$ cat src/rtl/gfx_rom_arb_pkg.sv
// ============================================================================
// Module   : gfx_rom_arb_pkg
// Brief    : Shared types and constants for the graphics ROM arbiter.
// Revision : 1.0 - initial release
// ============================================================================
`default_nettype none

package gfx_rom_arb_pkg;

    typedef enum logic [1:0] {
        ST_IDLE   = 2'd0,
        ST_SETUP  = 2'd1,
        ST_ACCESS = 2'd2,
        ST_DONE   = 2'd3
    } state_t;

    localparam int REQ_A   = 0;
    localparam int REQ_B   = 1;
    localparam int REQ_F   = 2;
    localparam int NUM_REQ = 3;

    localparam int ADDR_W_DEFAULT = 18;
    localparam int DATA_W_DEFAULT = 32;

    // Pointer value that makes layer A the first candidate.
    localparam logic [1:0] c_ptr_reset = 2'd2;

    function automatic logic [1:0] f_grant_idx(input logic [NUM_REQ-1:0] grant);
        logic [1:0] idx;
        idx = 2'd0;
        if (grant[REQ_B]) idx = 2'd1;
        if (grant[REQ_F]) idx = 2'd2;
        return idx;
    endfunction

endpackage

`default_nettype wire

$ cat src/rtl/gfx_rom_arb_prio.sv
// ============================================================================
// Module   : gfx_rom_arb_prio
// Brief    : Combinational rotating grant selector; search starts after ptr.
// Revision : 1.0 - initial release
// ============================================================================
`default_nettype none

module gfx_rom_arb_prio
    import gfx_rom_arb_pkg::*;
(
    input  logic [NUM_REQ-1:0] req,
    input  logic [1:0]         ptr,
    output logic [NUM_REQ-1:0] grant
);

    // ptr=2 yields plain A > B > F, which is how the fixed build reuses this.
    always_comb begin
        grant = '0;
        case (ptr)
            2'd0: begin
                if (req[REQ_B])      grant[REQ_B] = 1'b1;
                else if (req[REQ_F]) grant[REQ_F] = 1'b1;
                else if (req[REQ_A]) grant[REQ_A] = 1'b1;
            end
            2'd1: begin
                if (req[REQ_F])      grant[REQ_F] = 1'b1;
                else if (req[REQ_A]) grant[REQ_A] = 1'b1;
                else if (req[REQ_B]) grant[REQ_B] = 1'b1;
            end
            default: begin
                if (req[REQ_A])      grant[REQ_A] = 1'b1;
                else if (req[REQ_B]) grant[REQ_B] = 1'b1;
                else if (req[REQ_F]) grant[REQ_F] = 1'b1;
            end
        endcase
    end

endmodule

`default_nettype wire

$ cat src/rtl/gfx_rom_arbiter.sv
// ============================================================================
// Module   : gfx_rom_arbiter
// Brief    : Three-requester arbiter for a shared async graphics ROM pair.
//            Define GFX_ROM_ARB_RR_EN for round-robin grant (default: fixed).
// Revision : 1.0 - initial release
// ============================================================================
`default_nettype none

module gfx_rom_arbiter
    import gfx_rom_arb_pkg::*;
#(
    parameter int WAIT_CYCLES = 4,
    parameter int ADDR_W      = ADDR_W_DEFAULT,
    parameter int DATA_W      = DATA_W_DEFAULT
) (
    input  logic                CLK,
    input  logic                RSTn,
    input  logic [NUM_REQ-1:0]  REQ,
    input  logic [ADDR_W-1:0]   ADDR_A,
    input  logic [ADDR_W-1:0]   ADDR_B,
    input  logic [ADDR_W-1:0]   ADDR_F,
    output logic [NUM_REQ-1:0]  ACK,
    output logic [DATA_W-1:0]   RDATA,
    output logic [ADDR_W-1:0]   ROM_ADDR,
    output logic                ROM_CEn,
    output logic                ROM_OEn,
    input  logic [DATA_W-1:0]   ROM_DATA
);

    localparam logic [3:0] c_wait_load = 4'(WAIT_CYCLES - 1);

    state_t               r_state;
    state_t               w_state_nxt;
    logic [NUM_REQ-1:0]   r_grant;
    logic [NUM_REQ-1:0]   w_grant;
    logic [1:0]           w_ptr;
    logic [3:0]           r_wait;
    logic [ADDR_W-1:0]    r_rom_addr;
    logic [ADDR_W-1:0]    w_addr_sel;
    logic [DATA_W-1:0]    r_rdata;
    logic                 w_take;
    logic                 w_capture;

`ifdef GFX_ROM_ARB_RR_EN
    logic [1:0] r_ptr;

    always_ff @(posedge CLK) begin
        if (!RSTn) begin
            r_ptr <= c_ptr_reset;
        end else if (w_take) begin
            r_ptr <= f_grant_idx(w_grant);
        end
    end

    assign w_ptr = r_ptr;
`else
    assign w_ptr = c_ptr_reset;
`endif

    gfx_rom_arb_prio u_prio (
        .req   (REQ),
        .ptr   (w_ptr),
        .grant (w_grant)
    );

    always_comb begin
        w_addr_sel = ADDR_A;
        if (w_grant[REQ_B]) w_addr_sel = ADDR_B;
        if (w_grant[REQ_F]) w_addr_sel = ADDR_F;
    end

    always_ff @(posedge CLK) begin
        if (!RSTn) begin
            r_state <= ST_IDLE;
        end else begin
            r_state <= w_state_nxt;
        end
    end

    always_comb begin
        w_state_nxt = r_state;
        ROM_CEn     = 1'b1;
        ROM_OEn     = 1'b1;
        ACK         = '0;
        w_take      = 1'b0;
        w_capture   = 1'b0;
        case (r_state)
            ST_IDLE: begin
                if (|REQ) begin
                    w_take      = 1'b1;
                    w_state_nxt = ST_SETUP;
                end
            end
            ST_SETUP: begin
                ROM_CEn     = 1'b0;
                w_state_nxt = ST_ACCESS;
            end
            ST_ACCESS: begin
                ROM_CEn = 1'b0;
                ROM_OEn = 1'b0;
                if (r_wait == 4'd0) begin
                    w_capture   = 1'b1;
                    w_state_nxt = ST_DONE;
                end
            end
            ST_DONE: begin
                ACK         = r_grant;
                w_state_nxt = ST_IDLE;
            end
            default: w_state_nxt = ST_IDLE;
        endcase
    end

    // Grant and address are frozen at IDLE so requester changes mid-access are ignored.
    always_ff @(posedge CLK) begin
        if (!RSTn) begin
            r_grant    <= '0;
            r_rom_addr <= '0;
            r_wait     <= 4'd0;
            r_rdata    <= '0;
        end else begin
            if (w_take) begin
                r_grant    <= w_grant;
                r_rom_addr <= w_addr_sel;
            end
            if (r_state == ST_SETUP) begin
                r_wait <= c_wait_load;
            end else if ((r_state == ST_ACCESS) && (r_wait != 4'd0)) begin
                r_wait <= r_wait - 4'd1;
            end
            if (w_capture) begin
                r_rdata <= ROM_DATA;
            end
        end
    end

    assign ROM_ADDR = r_rom_addr;
    assign RDATA    = r_rdata;

endmodule

`default_nettype wire

$ cat config.mk
export PLATFORM = ihp-sg13g2
export DESIGN_NAME = gfx_rom_arbiter
export DESIGN_NICKNAME = d
export VERILOG_FILES = /design/src/rtl/gfx_rom_arb_pkg.sv /design/src/rtl/gfx_rom_arb_prio.sv /design/src/rtl/gfx_rom_arbiter.sv
export SDC_FILE = /design/constraint.sdc
export NUM_CORES = 1
export LEC_CHECK = 0
export ABC_CLOCK_PERIOD_IN_PS = 1300
export BUFFER_PORTS_ARGS = -buffer_cell sg13g2_buf_2
export CAP_MARGIN = 10
export CELL_PAD_IN_SITES_DETAIL_PLACEMENT = 1
export CELL_PAD_IN_SITES_GLOBAL_PLACEMENT = 1
export CORE_ASPECT_RATIO = 1.4
export CORE_MARGIN = 30
export CORE_UTILIZATION = 38
export DETAILED_ROUTE_END_ITERATION = 16
export PLACE_DENSITY = 0.79
export SLEW_MARGIN = 20
export SYNTH_ARGS = -nofsm -noshare
export SYNTH_HDL_FRONTEND = slang
export SYNTH_SLANG_ARGS = --single-unit
$ cat constraint.sdc
create_clock -name CLK -period 1.3 [get_ports CLK]
set_input_delay 0.26 -clock CLK [delete_from_list [all_inputs] [get_ports CLK]]
set_output_delay 0.26 -clock CLK [all_outputs]
set_load 0.01 [all_outputs]
==> results of run 1 <==
## flip-flops by register name, indices dropped and copies added, names as in the netlist
register,flops
r_grant,3
ROM_ADDR,18
RDATA,32
r_state,2
r_wait,4
## Yosys cell counts (all sizes together)
cell,number,area share
nand2b,34,0.053
dfrbpq,59,0.49
buf,28,0.088
nor2b,2,0.0031
a221oi,18,0.045
inv,6,0.0071
or2,1,0.0019
nand2,70,0.099
tiehi,1,0.0012
nor3,4,0.0062
nor2,28,0.036
a22oi,3,0.0056
nor4,1,0.0037
a21oi,37,0.069
and2,9,0.014
nand3,2,0.0031
o21ai,45,0.070
## area by class of cell
type	count	area [um2]
fill	1052	6811
inverter	6	41.73
clock inverter	5	27.22
clock buffer	17	749.3
sequential	59	2892
tie	59	428.2
timing repair buffer	185	1622
multi-input combinational	254	2390
## stage by stage
step / utilization / setup WS, ns / cell area (um2)
3_3_place_gp: 0.4921 / 0.1530 / 7363
4_1_cts: 0.5441 / 0.02077 / 8141
6_report: 0.5447 / 0.09599 / 8150
5_1_grt: 0.5447 / 0.03047 / 8150
2_1_floorplan: - / 0.3010 / 6263
3_5_place_dp: 0.4921 / 0.06746 / 7363
## cells by family (layout without fill, tap and decap cells)
group / after synthesis / in the layout / synth area share
flops: 59 / 59 / 0.4947
compound gates: 103 / 103 / 0.1888
buf+inv: 34 / 213 / 0.09503
simple gates: 151 / 151 / 0.2202
other cells: 1 / 59 / 0.001242
## layer usage
| layer | global-route usage | up-vias | wire length (um) |
|---|---|---|---|
| Metal4 | 0 | 0 | 90 |
| Metal5 | 0 | - | 0 |
| Metal2 | 0.1508 | 1344 | 8473 |
| Metal3 | 0.1070 | 23 | 7681 |
| Metal1 | - | 1639 | - |
## power breakdown
part           switching (mW)  total, mW  internal [mW]
clock                   0.668       2.52           1.85
combinational           0.402      0.729          0.326
sequential             0.0661       2.75           2.68
total                    1.14       5.99           4.85
## critical path, delay by kind of cell (launching register included)
family,cells,cell delay [ns]
flops,1,0.22
buf+inv,2,0.22
simple gates,2,0.21
## repair_timing
item | in CTS | in global routing
endpoints found under the hold margin | 0 | 0
gates resized for setup | 1 | 3
endpoints found under the setup margin | 3 | 6
cloned | 0 | 0
## worst paths after layout
kind / start / to / cells after the start
setup reg to reg: r_state[1] / RDATA[26] / 8
hold reg to reg: r_grant[2] / r_grant[2] / 2
hold / removal: ROM_DATA[11] / RDATA[11] / 3
setup / recovery: r_state[1] / ACK[2] / 4
==> results.sh, run 1 <==
export IMPL_status="complete, but fails checks"
export IMPL_violations="fanout limit"
export IMPL_synth_cells=348
export IMPL_hold_slack_ns=0.1351
export IMPL_die_h_um=206.7
export IMPL_cts_tree="built"
export IMPL_grt_first_pass_wirelength_um=23160
export IMPL_cts_setup_buffers=0
export IMPL_rsz0062_at_grt="no"
export IMPL_insertion_delay_ns=0.29
export IMPL_power_density_mw_per_mm2=735.0
export IMPL_cts_buffers=17
export IMPL_hp_class="input port to flop"
export IMPL_ant_nets=0
export IMPL_clockRootBuffer="buf_8"
export IMPL_max_cap_violations=0
export IMPL_relSlewSlack=0.9130
export IMPL_final_hold_viol_count=0
export IMPL_yosys_warnings=1
export IMPL_antenna_cells=0
export IMPL_grt_pass1_vias=3213
export IMPL_rrSetupSlack_ns=0.12
export IMPL_num_vias=3006
export IMPL_h_tree_depth=4
export IMPL_clockBufferDepth=2
export IMPL_worst_setup_path_end_kind="output pin"
export IMPL_drv_slew=0
export IMPL_max_clock_freq_mhz=830.6
export IMPL_final_cells=585
export IMPL_finalPower_mw=5.990
export IMPL_grt_antenna_before_repair=0
export IMPL_avgSynthCellArea_um2=16.79
export IMPL_placed_cells=563
export IMPL_rows=38
export IMPL_cts_sinks=59
export IMPL_leakage_nw=420.3
export IMPL_timing_final_crit_share=0.9262
export IMPL_ys_types=26
export IMPL_initial_core_util=0.3905
export IMPL_vdd_ir_drop_max_mv=7.871
export IMPL_portBuffers=145
export IMPL_period_needed_ns=1.204
export IMPL_setup_tns_ns=0
export IMPL_drt_wl_total_um=16240
export IMPL_final_cell_mix="150 x buf_2, 59 x tiehi, 58 x dfrbpq_1, 50 x nand2_1, 45 x o21ai_1"
export IMPL_cp_common_cell="and2_1"
export IMPL_dieArea_mm2=0.03406
export IMPL_yosysSeqAreaShare=0.4947
export IMPL_syn_to_final_growth_pct=39.50
export IMPL_crit_arrival_ns=0.94
export IMPL_critPathKind="flop to output pin"
export IMPL_ys_ff_latch=59
export IMPL_taps=0
export IMPL_worstPathMaxFanout=7
export IMPL_drt_initial_drc_count=167
export IMPL_dieWidth_um=164.8
export IMPL_dpl_hpwl_um=13680
export IMPL_grt_max_degree=17
export IMPL_grt_util_all_layers=0.06343
export IMPL_nets=673
export IMPL_route_detailed_drc=0
export IMPL_core_mm2=0.01496
export IMPL_cp_required_ns=1.04
export IMPL_drv_fanout=1
export IMPL_routabilityCongestion=0.5655
export IMPL_cp_cell_sequence="buf_4, and2_1, and2_1, buf_2"
export IMPL_start_kind="flop"
export IMPL_fin_worst_skew_ns=0.003606
export IMPL_hold_buffers=0
export IMPL_layout_cells_most_common="buf_2"
export IMPL_grt_ovfl_total=0
export IMPL_setup_violations=0
export IMPL_crit_path_top_delay_cell="dfrbpq_2"
export IMPL_wire_per_inst_um=27.77
export IMPL_worst_pin_slew_ns=0.2181
export IMPL_vias_per_cell=5.138
export IMPL_first_pass_iters=4
export IMPL_syn_area_mm2=0.005842
export IMPL_cpPeakStageDelay_ns=0.22
export IMPL_ioPinCount=146
export IMPL_path_clk_slew_ns=0.03
export IMPL_drive_gt1_frac=0.3556
(Power assumes the default switching activity.)
==> run 2: changes to the inputs <==
Settings changed: SYNTH_HIERARCHICAL set to 1.
==> results.sh, run 2 <==
export IMPL_clockBufferDepth=2
export IMPL_grt_antenna_before_repair=0
export IMPL_cts_tree="built"
export IMPL_cp_cell_sequence="buf_2, and2_1, and2_1, buf_2"
export IMPL_period_needed_ns=1.198
export IMPL_drv_slew=0
export IMPL_largest_reg_flops=32
export IMPL_multiInputGateArea_mm2=0.002341
export IMPL_vdd_ir_drop_max_mv=8.923
export IMPL_ys_ff_latch=59
export IMPL_hold_start="RSTn"
export IMPL_dieArea_mm2=0.03272
export IMPL_timing_final_crit_share=0.9216
export IMPL_synth_cells=295
export IMPL_ant_nets=0
export IMPL_placed_cells=513
export IMPL_final_cell_mix="151 x buf_2, 63 x tiehi, 59 x dfrbpq_1, 50 x mux2_1, 44 x o21ai_1"
export IMPL_path_buf_inv=2
export IMPL_worst_path_stages=4
export IMPL_final_cells=535
export IMPL_start_kind="flop"
export IMPL_drv_fanout=1
export IMPL_yosysTopAreaCellShare=0.5254
export IMPL_num_vias=2565
export IMPL_max_clock_freq_mhz=834.7
export IMPL_crit_arrival_ns=0.94
export IMPL_grt_util_all_layers=0.06218
export IMPL_ys_types=27
export IMPL_power_density_mw_per_mm2=781.8
export IMPL_insertion_delay_ns=0.29
export IMPL_synth_top_area_cell="dfrbpq_1"
export IMPL_cts_setup_buffers=0
export IMPL_cts_buffers=17
export IMPL_dpl_hpwl_um=12430
export IMPL_regArea_mm2=0.002890
export IMPL_hold_buffers=0
export IMPL_grt_pass1_vias=2953
export IMPL_holdPathStages=2
export IMPL_drive_gt1_frac=0.3290
export IMPL_rsz0062_at_grt="no"
export IMPL_syn_to_final_growth_pct=46.90
export IMPL_hold_slack_ns=0.1669
export IMPL_setup_violations=0
export IMPL_critPathKind="flop to output pin"
export IMPL_drt_initial_drc_count=67
export IMPL_syn_area_mm2=0.005501
export IMPL_violations="fanout limit"
export IMPL_fin_worst_skew_ns=0.01082
export IMPL_crit_path_top_delay_cell="dfrbpq_1"
export IMPL_metal3_usage=0.1111
export IMPL_clockRootBuffer="buf_8"
export IMPL_vias_per_cell=4.794
export IMPL_worst_setup_path_end_kind="output pin"
export IMPL_die_h_um=202.4
export IMPL_worst_pin_slew_ns=0.2217
export IMPL_leakage_nw=389.3
export IMPL_synth_common_cells="59 x dfrbpq_1, 50 x mux2_1, 44 x o21ai_1"
export IMPL_r2r_start="r_wait[1]"
export IMPL_synthTopCellsByArea="dfrbpq_1 53%, mux2_1 16%, o21ai_1 7.3%, and2_1 6.6%, nand2b_1 3.8%"
export IMPL_layout_cells_most_common="buf_2"
export IMPL_grt_max_degree=17
export IMPL_ctsResizeCount=0
export IMPL_hp_class="input port to flop"
export IMPL_setup_tns_ns=0
export IMPL_worstPathMaxFanout=7
export IMPL_crit_start="r_state[0]"
export IMPL_first_pass_iters=4
export IMPL_routabilityCongestion=0.5697
export IMPL_ioPinCount=146
export IMPL_grt_ovfl_total=0
export IMPL_yosysMostFrequentCell="dfrbpq_1"
export IMPL_synth_flop_cell="dfrbpq_1"
export IMPL_path_clk_slew_ns=0.03
export IMPL_final_cell_area_mm2=0.008081
export IMPL_busiest_layer="Metal2"
export IMPL_avgSynthCellArea_um2=18.65
export IMPL_final_hold_viol_count=0
export IMPL_portBuffers=145
export IMPL_reg2reg_depth=6
export IMPL_initial_core_util=0.3884
export IMPL_cp_required_ns=1.04
export IMPL_antenna_cells=0
export IMPL_placed_area_mm2=0.007303
export IMPL_yosys_warnings=4
export IMPL_relSlewSlack=0.9116
export IMPL_grt_util_metal2=0.1401
export IMPL_nets=623
export IMPL_route_detailed_drc=0
export IMPL_taps=0
export IMPL_h_tree_depth=4
export IMPL_yosysSeqAreaShare=0.5254
export IMPL_fillers=944
export IMPL_cts_sinks=59
export IMPL_drt_wl_total_um=14700
export IMPL_core_mm2=0.01417
export IMPL_cpLargestDelayFamily="buffers and inverters"
export IMPL_rows=37
export IMPL_max_cap_violations=0
export IMPL_dieWidth_um=161.7
export IMPL_status="complete, but fails checks"
export IMPL_grt_first_pass_wirelength_um=21840
export IMPL_metal4_usage=0
export IMPL_cpPeakStageDelay_ns=0.20
export IMPL_wire_per_inst_um=27.48
## run 2: cell types whose count changed in the layout (fill, tap and decap cells not counted), moves of 15 or more
cell and change:
a21oi_1 -18, nor2_1 -21, a221oi_1 -18, buf_1 -15
and2_1 +31, nand2_2 -20, nand2_1 -26, mux2_1 +50
## run 2: worst register-to-register path: cells and delay by family (launching register included)
family                 cells  stage delay [ns]
buffers and inverters      2             0.35
AND/OR/NAND/NOR            3             0.29
multiplexers               1             0.22
flip-flops                 1             0.20
## run 2: kinds of logic (layout without fill, tap and decap cells)
group           count (synthesis)  after routing  synth area share
flops                          59             59            0.5254
other cells                     2             65          0.002639
mux                            50             50            0.1649
buf+inv                        24            201           0.04650
compound gates                 52             52           0.08674
xor+xnor                        1              1          0.002639
simple gates                  107            107            0.1712
## run 2: metrics by stage
stage	total power, mW	utilization	setup WS [ns]
final	6.318	0.5705	0.1020
after global routing	6.577	0.5705	0.004747
after CTS	6.391	0.5704	0.02839
after detailed placement	3.831	0.5156	0.01630
after global placement	3.805	0.5156	0.09522
after floorplan	3.467	-	0.1255
## run 2: metal layers
| layer | share of wire | wire, um |
|---|---|---|
| Metal5 | 0 | 0 |
| Metal4 | 0.0010 | 15 |
| Metal3 | 0.50 | 7319 |
| Metal2 | 0.50 | 7368 |
## run 2: path summary, 6_finish.rpt
kind,to,slack (ns)
max,ACK[2],0.10
min,RDATA[22],0.17
max reg2reg,RDATA[26],0.13
min reg2reg,ROM_ADDR[11],0.28
## run 2: layout make-up
| class | count | share of cell area |
|---|---|---|
| flip-flops and latches | 59 | 0.3577 |
| multi-input cells | 210 | 0.2896 |
| repair buffers | 174 | 0.1949 |
| clock buffers | 17 | 0.09273 |
| tie cells | 65 | 0.05837 |
| clock inverters | 5 | 0.003368 |
| inverters | 5 | 0.003368 |
## run 2: where the power goes
group	internal [mW]	switching, mW
clock network	1.85	0.673
registers	2.77	0.0785
logic	0.505	0.443
==> run 3: changes to the inputs <==
Settings changed: PLACE_DENSITY 0.79 to not set, PLACE_DENSITY_LB_ADDON set to 0.1.
==> results.sh, run 3 (synthesis gave the netlist of run 2 again) <==
export IMPL_cpPeakStageDelay_ns=0.22
export IMPL_final_cell_mix="156 x buf_2, 63 x tiehi, 58 x dfrbpq_1, 50 x mux2_1, 44 x o21ai_1"
export IMPL_cpLargestDelayFamily="flip-flops"
export IMPL_hp_class="input port to flop"
export IMPL_drt_initial_drc_count=65
export IMPL_first_pass_iters=4
export IMPL_grt_antenna_before_repair=0
export IMPL_regArea_mm2=0.002892
export IMPL_worstPathMaxFanout=7
export IMPL_rrSetupSlack_ns=0.14
export IMPL_ant_nets=0
export IMPL_nets=624
export IMPL_reg2reg_to="RDATA[19]"
export IMPL_ioPinCount=146
export IMPL_setup_violations=0
export IMPL_die_h_um=202.4
export IMPL_portBuffers=145
export IMPL_crit_arrival_ns=0.92
export IMPL_cts_sinks=59
export IMPL_pwr_share_seq=0.451
export IMPL_syn_to_final_growth_pct=47.56
export IMPL_worst_pin_slew_ns=0.2276
export IMPL_cts_setup_buffers=0
export IMPL_final_hold_viol_count=0
export IMPL_wl_metal2_um=7923
export IMPL_cp_required_ns=1.04
export IMPL_num_vias=2583
export IMPL_final_cell_area_mm2=0.008118
export IMPL_rows=37
export IMPL_fin_ws_ns=0.1159
export IMPL_holdPathStages=3
export IMPL_grt_util_all_layers=0.06311
export IMPL_power_density_mw_per_mm2=781.0
export IMPL_taps=0
export IMPL_rsz0062_at_grt="no"
export IMPL_drv_slew=0
export IMPL_drive_gt1_frac=0.3396
export IMPL_route_detailed_drc=0
export IMPL_hold_start="RSTn"
export IMPL_drt_wl_total_um=14990
export IMPL_grt_pass1_vias=2864
export IMPL_p_sw_frac=0.1901
export IMPL_hold_buffers=0
export IMPL_critPathKind="flop to output pin"
export IMPL_max_cap_violations=0
export IMPL_grt_max_degree=17
export IMPL_period_needed_ns=1.184
export IMPL_relSlewSlack=0.9092
export IMPL_cts_buffers=17
export IMPL_fillers=952
export IMPL_drv_fanout=1
export IMPL_wire_per_inst_um=27.96
export IMPL_multiInputGateArea_mm2=0.002341
export IMPL_internal_power_mw=5.134
export IMPL_power_frac_clock=0.398
export IMPL_cts_tree="built"
export IMPL_cp_cell_sequence="buf_2, and2_1, and2_1, buf_2"
export IMPL_antenna_cells=0
export IMPL_clockBufferDepth=2
export IMPL_crit_path_top_delay_cell="dfrbpq_2"
export IMPL_leakage_nw=389.0
export IMPL_dpl_hpwl_um=12600
export IMPL_initial_core_util=0.3884
export IMPL_worst_setup_path_end_kind="output pin"
export IMPL_dieWidth_um=161.7
export IMPL_routed_top_layer="Metal4"
export IMPL_clockRootBuffer="buf_8"
export IMPL_layout_cells_most_common="buf_2"
export IMPL_whs_endpoint="r_state[0]"
export IMPL_netSwitchingPower_mw=1.205
export IMPL_path_clk_slew_ns=0.03
export IMPL_placed_area_mm2=0.007337
export IMPL_vdd_ir_drop_max_mv=7.790
export IMPL_dieArea_mm2=0.03272
export IMPL_largest_reg_flops=32
export IMPL_path_buf_inv=2
export IMPL_grt_first_pass_wirelength_um=21740
export IMPL_h_tree_depth=4
export IMPL_start_kind="flop"
export IMPL_max_clock_freq_mhz=844.5
export IMPL_r2r_start="r_wait[1]"
export IMPL_utilization=0.5731
export IMPL_fin_worst_skew_ns=0.005040
export IMPL_place_ws_ns=0.02334
export IMPL_timing_final_crit_share=0.9108
export IMPL_combPwrFrac=0.151
export IMPL_vias_per_cell=4.819
export IMPL_setup_tns_ns=0
export IMPL_hold_slack_ns=0.1593
export IMPL_reg2reg_depth=6
export IMPL_status="complete, but fails checks"
export IMPL_metal3_length_um=7031
export IMPL_core_mm2=0.01417
export IMPL_grt_ovfl_total=0
export IMPL_violations="fanout limit"
export IMPL_routabilityCongestion=0.5838
export IMPL_metal4_length_um=31
export IMPL_insertion_delay_ns=0.29
run 3: changes by cell type in the layout (fill, tap and decap cells not counted), sizes merged:
cell / before / now
buf: 191 / 192
run 3: area by class of cell:
type | instances | share of cell area
flip-flops and latches | 59 | 0.3563
multi-input cells | 210 | 0.2883
repair buffers | 175 | 0.1983
clock buffers | 17 | 0.09231
tie cells | 65 | 0.05811
clock inverters | 5 | 0.003353
inverters | 5 | 0.003353
run 3: worst reg2reg max path, stage by stage, from the launching register on:
cell      delay [ns]
dfrbpq_1        0.21
nand2b_2        0.13
nand3b_1        0.08
buf_4           0.12
buf_1           0.19
mux2_1          0.22
and2_1          0.09
run 3: timing repair:
action,in CTS,in global routing
hold endpoints to repair,0,0
gates resized for setup,1,1
setup endpoints to repair,1,3
run 3: metal layers:
layer / vias up / GRT usage
Metal5: - / 0
Metal4: 0 / 0
Metal3: 11 / 0.1033
Metal2: 1122 / 0.1542
Metal1: 1450 / -
run 3: how the worst max path moves through the flow:
stage	startpoint	to	slack [ns]	cells past startpoint
2_1_floorplan	REQ[0]	ROM_ADDR[10]	0.13	7
3_3_place_gp	REQ[0]	ROM_ADDR[9]	0.04	7
3_5_place_dp	REQ[0]	ROM_ADDR[17]	0.02	7
4_1_cts	r_state[1]	ACK[1]	0.03	4
5_1_grt	r_state[1]	ACK[1]	0.03	4
6_report	r_state[1]	ACK[1]	0.12	4
run 3: power groups by stage:
stage | clock, mW | combinational [mW] | sequential (mW)
floorplan | 0 | 0.576 | 2.89
global placement | 0 | 0.952 | 2.87
detailed placement | 0 | 0.967 | 2.88
CTS | 2.57 | 0.981 | 2.86
global route | 2.65 | 1.07 | 2.88
finish | 2.52 | 0.959 | 2.86
run 3: per-stage QoR:
stage / instances / power [mW]
2_1_floorplan: 358 / 3.467
4_1_cts: 536 / 6.410
3_3_place_gp: 514 / 3.821
3_5_place_dp: 514 / 3.845
5_1_grt: 536 / 6.590
6_report: 536 / 6.340
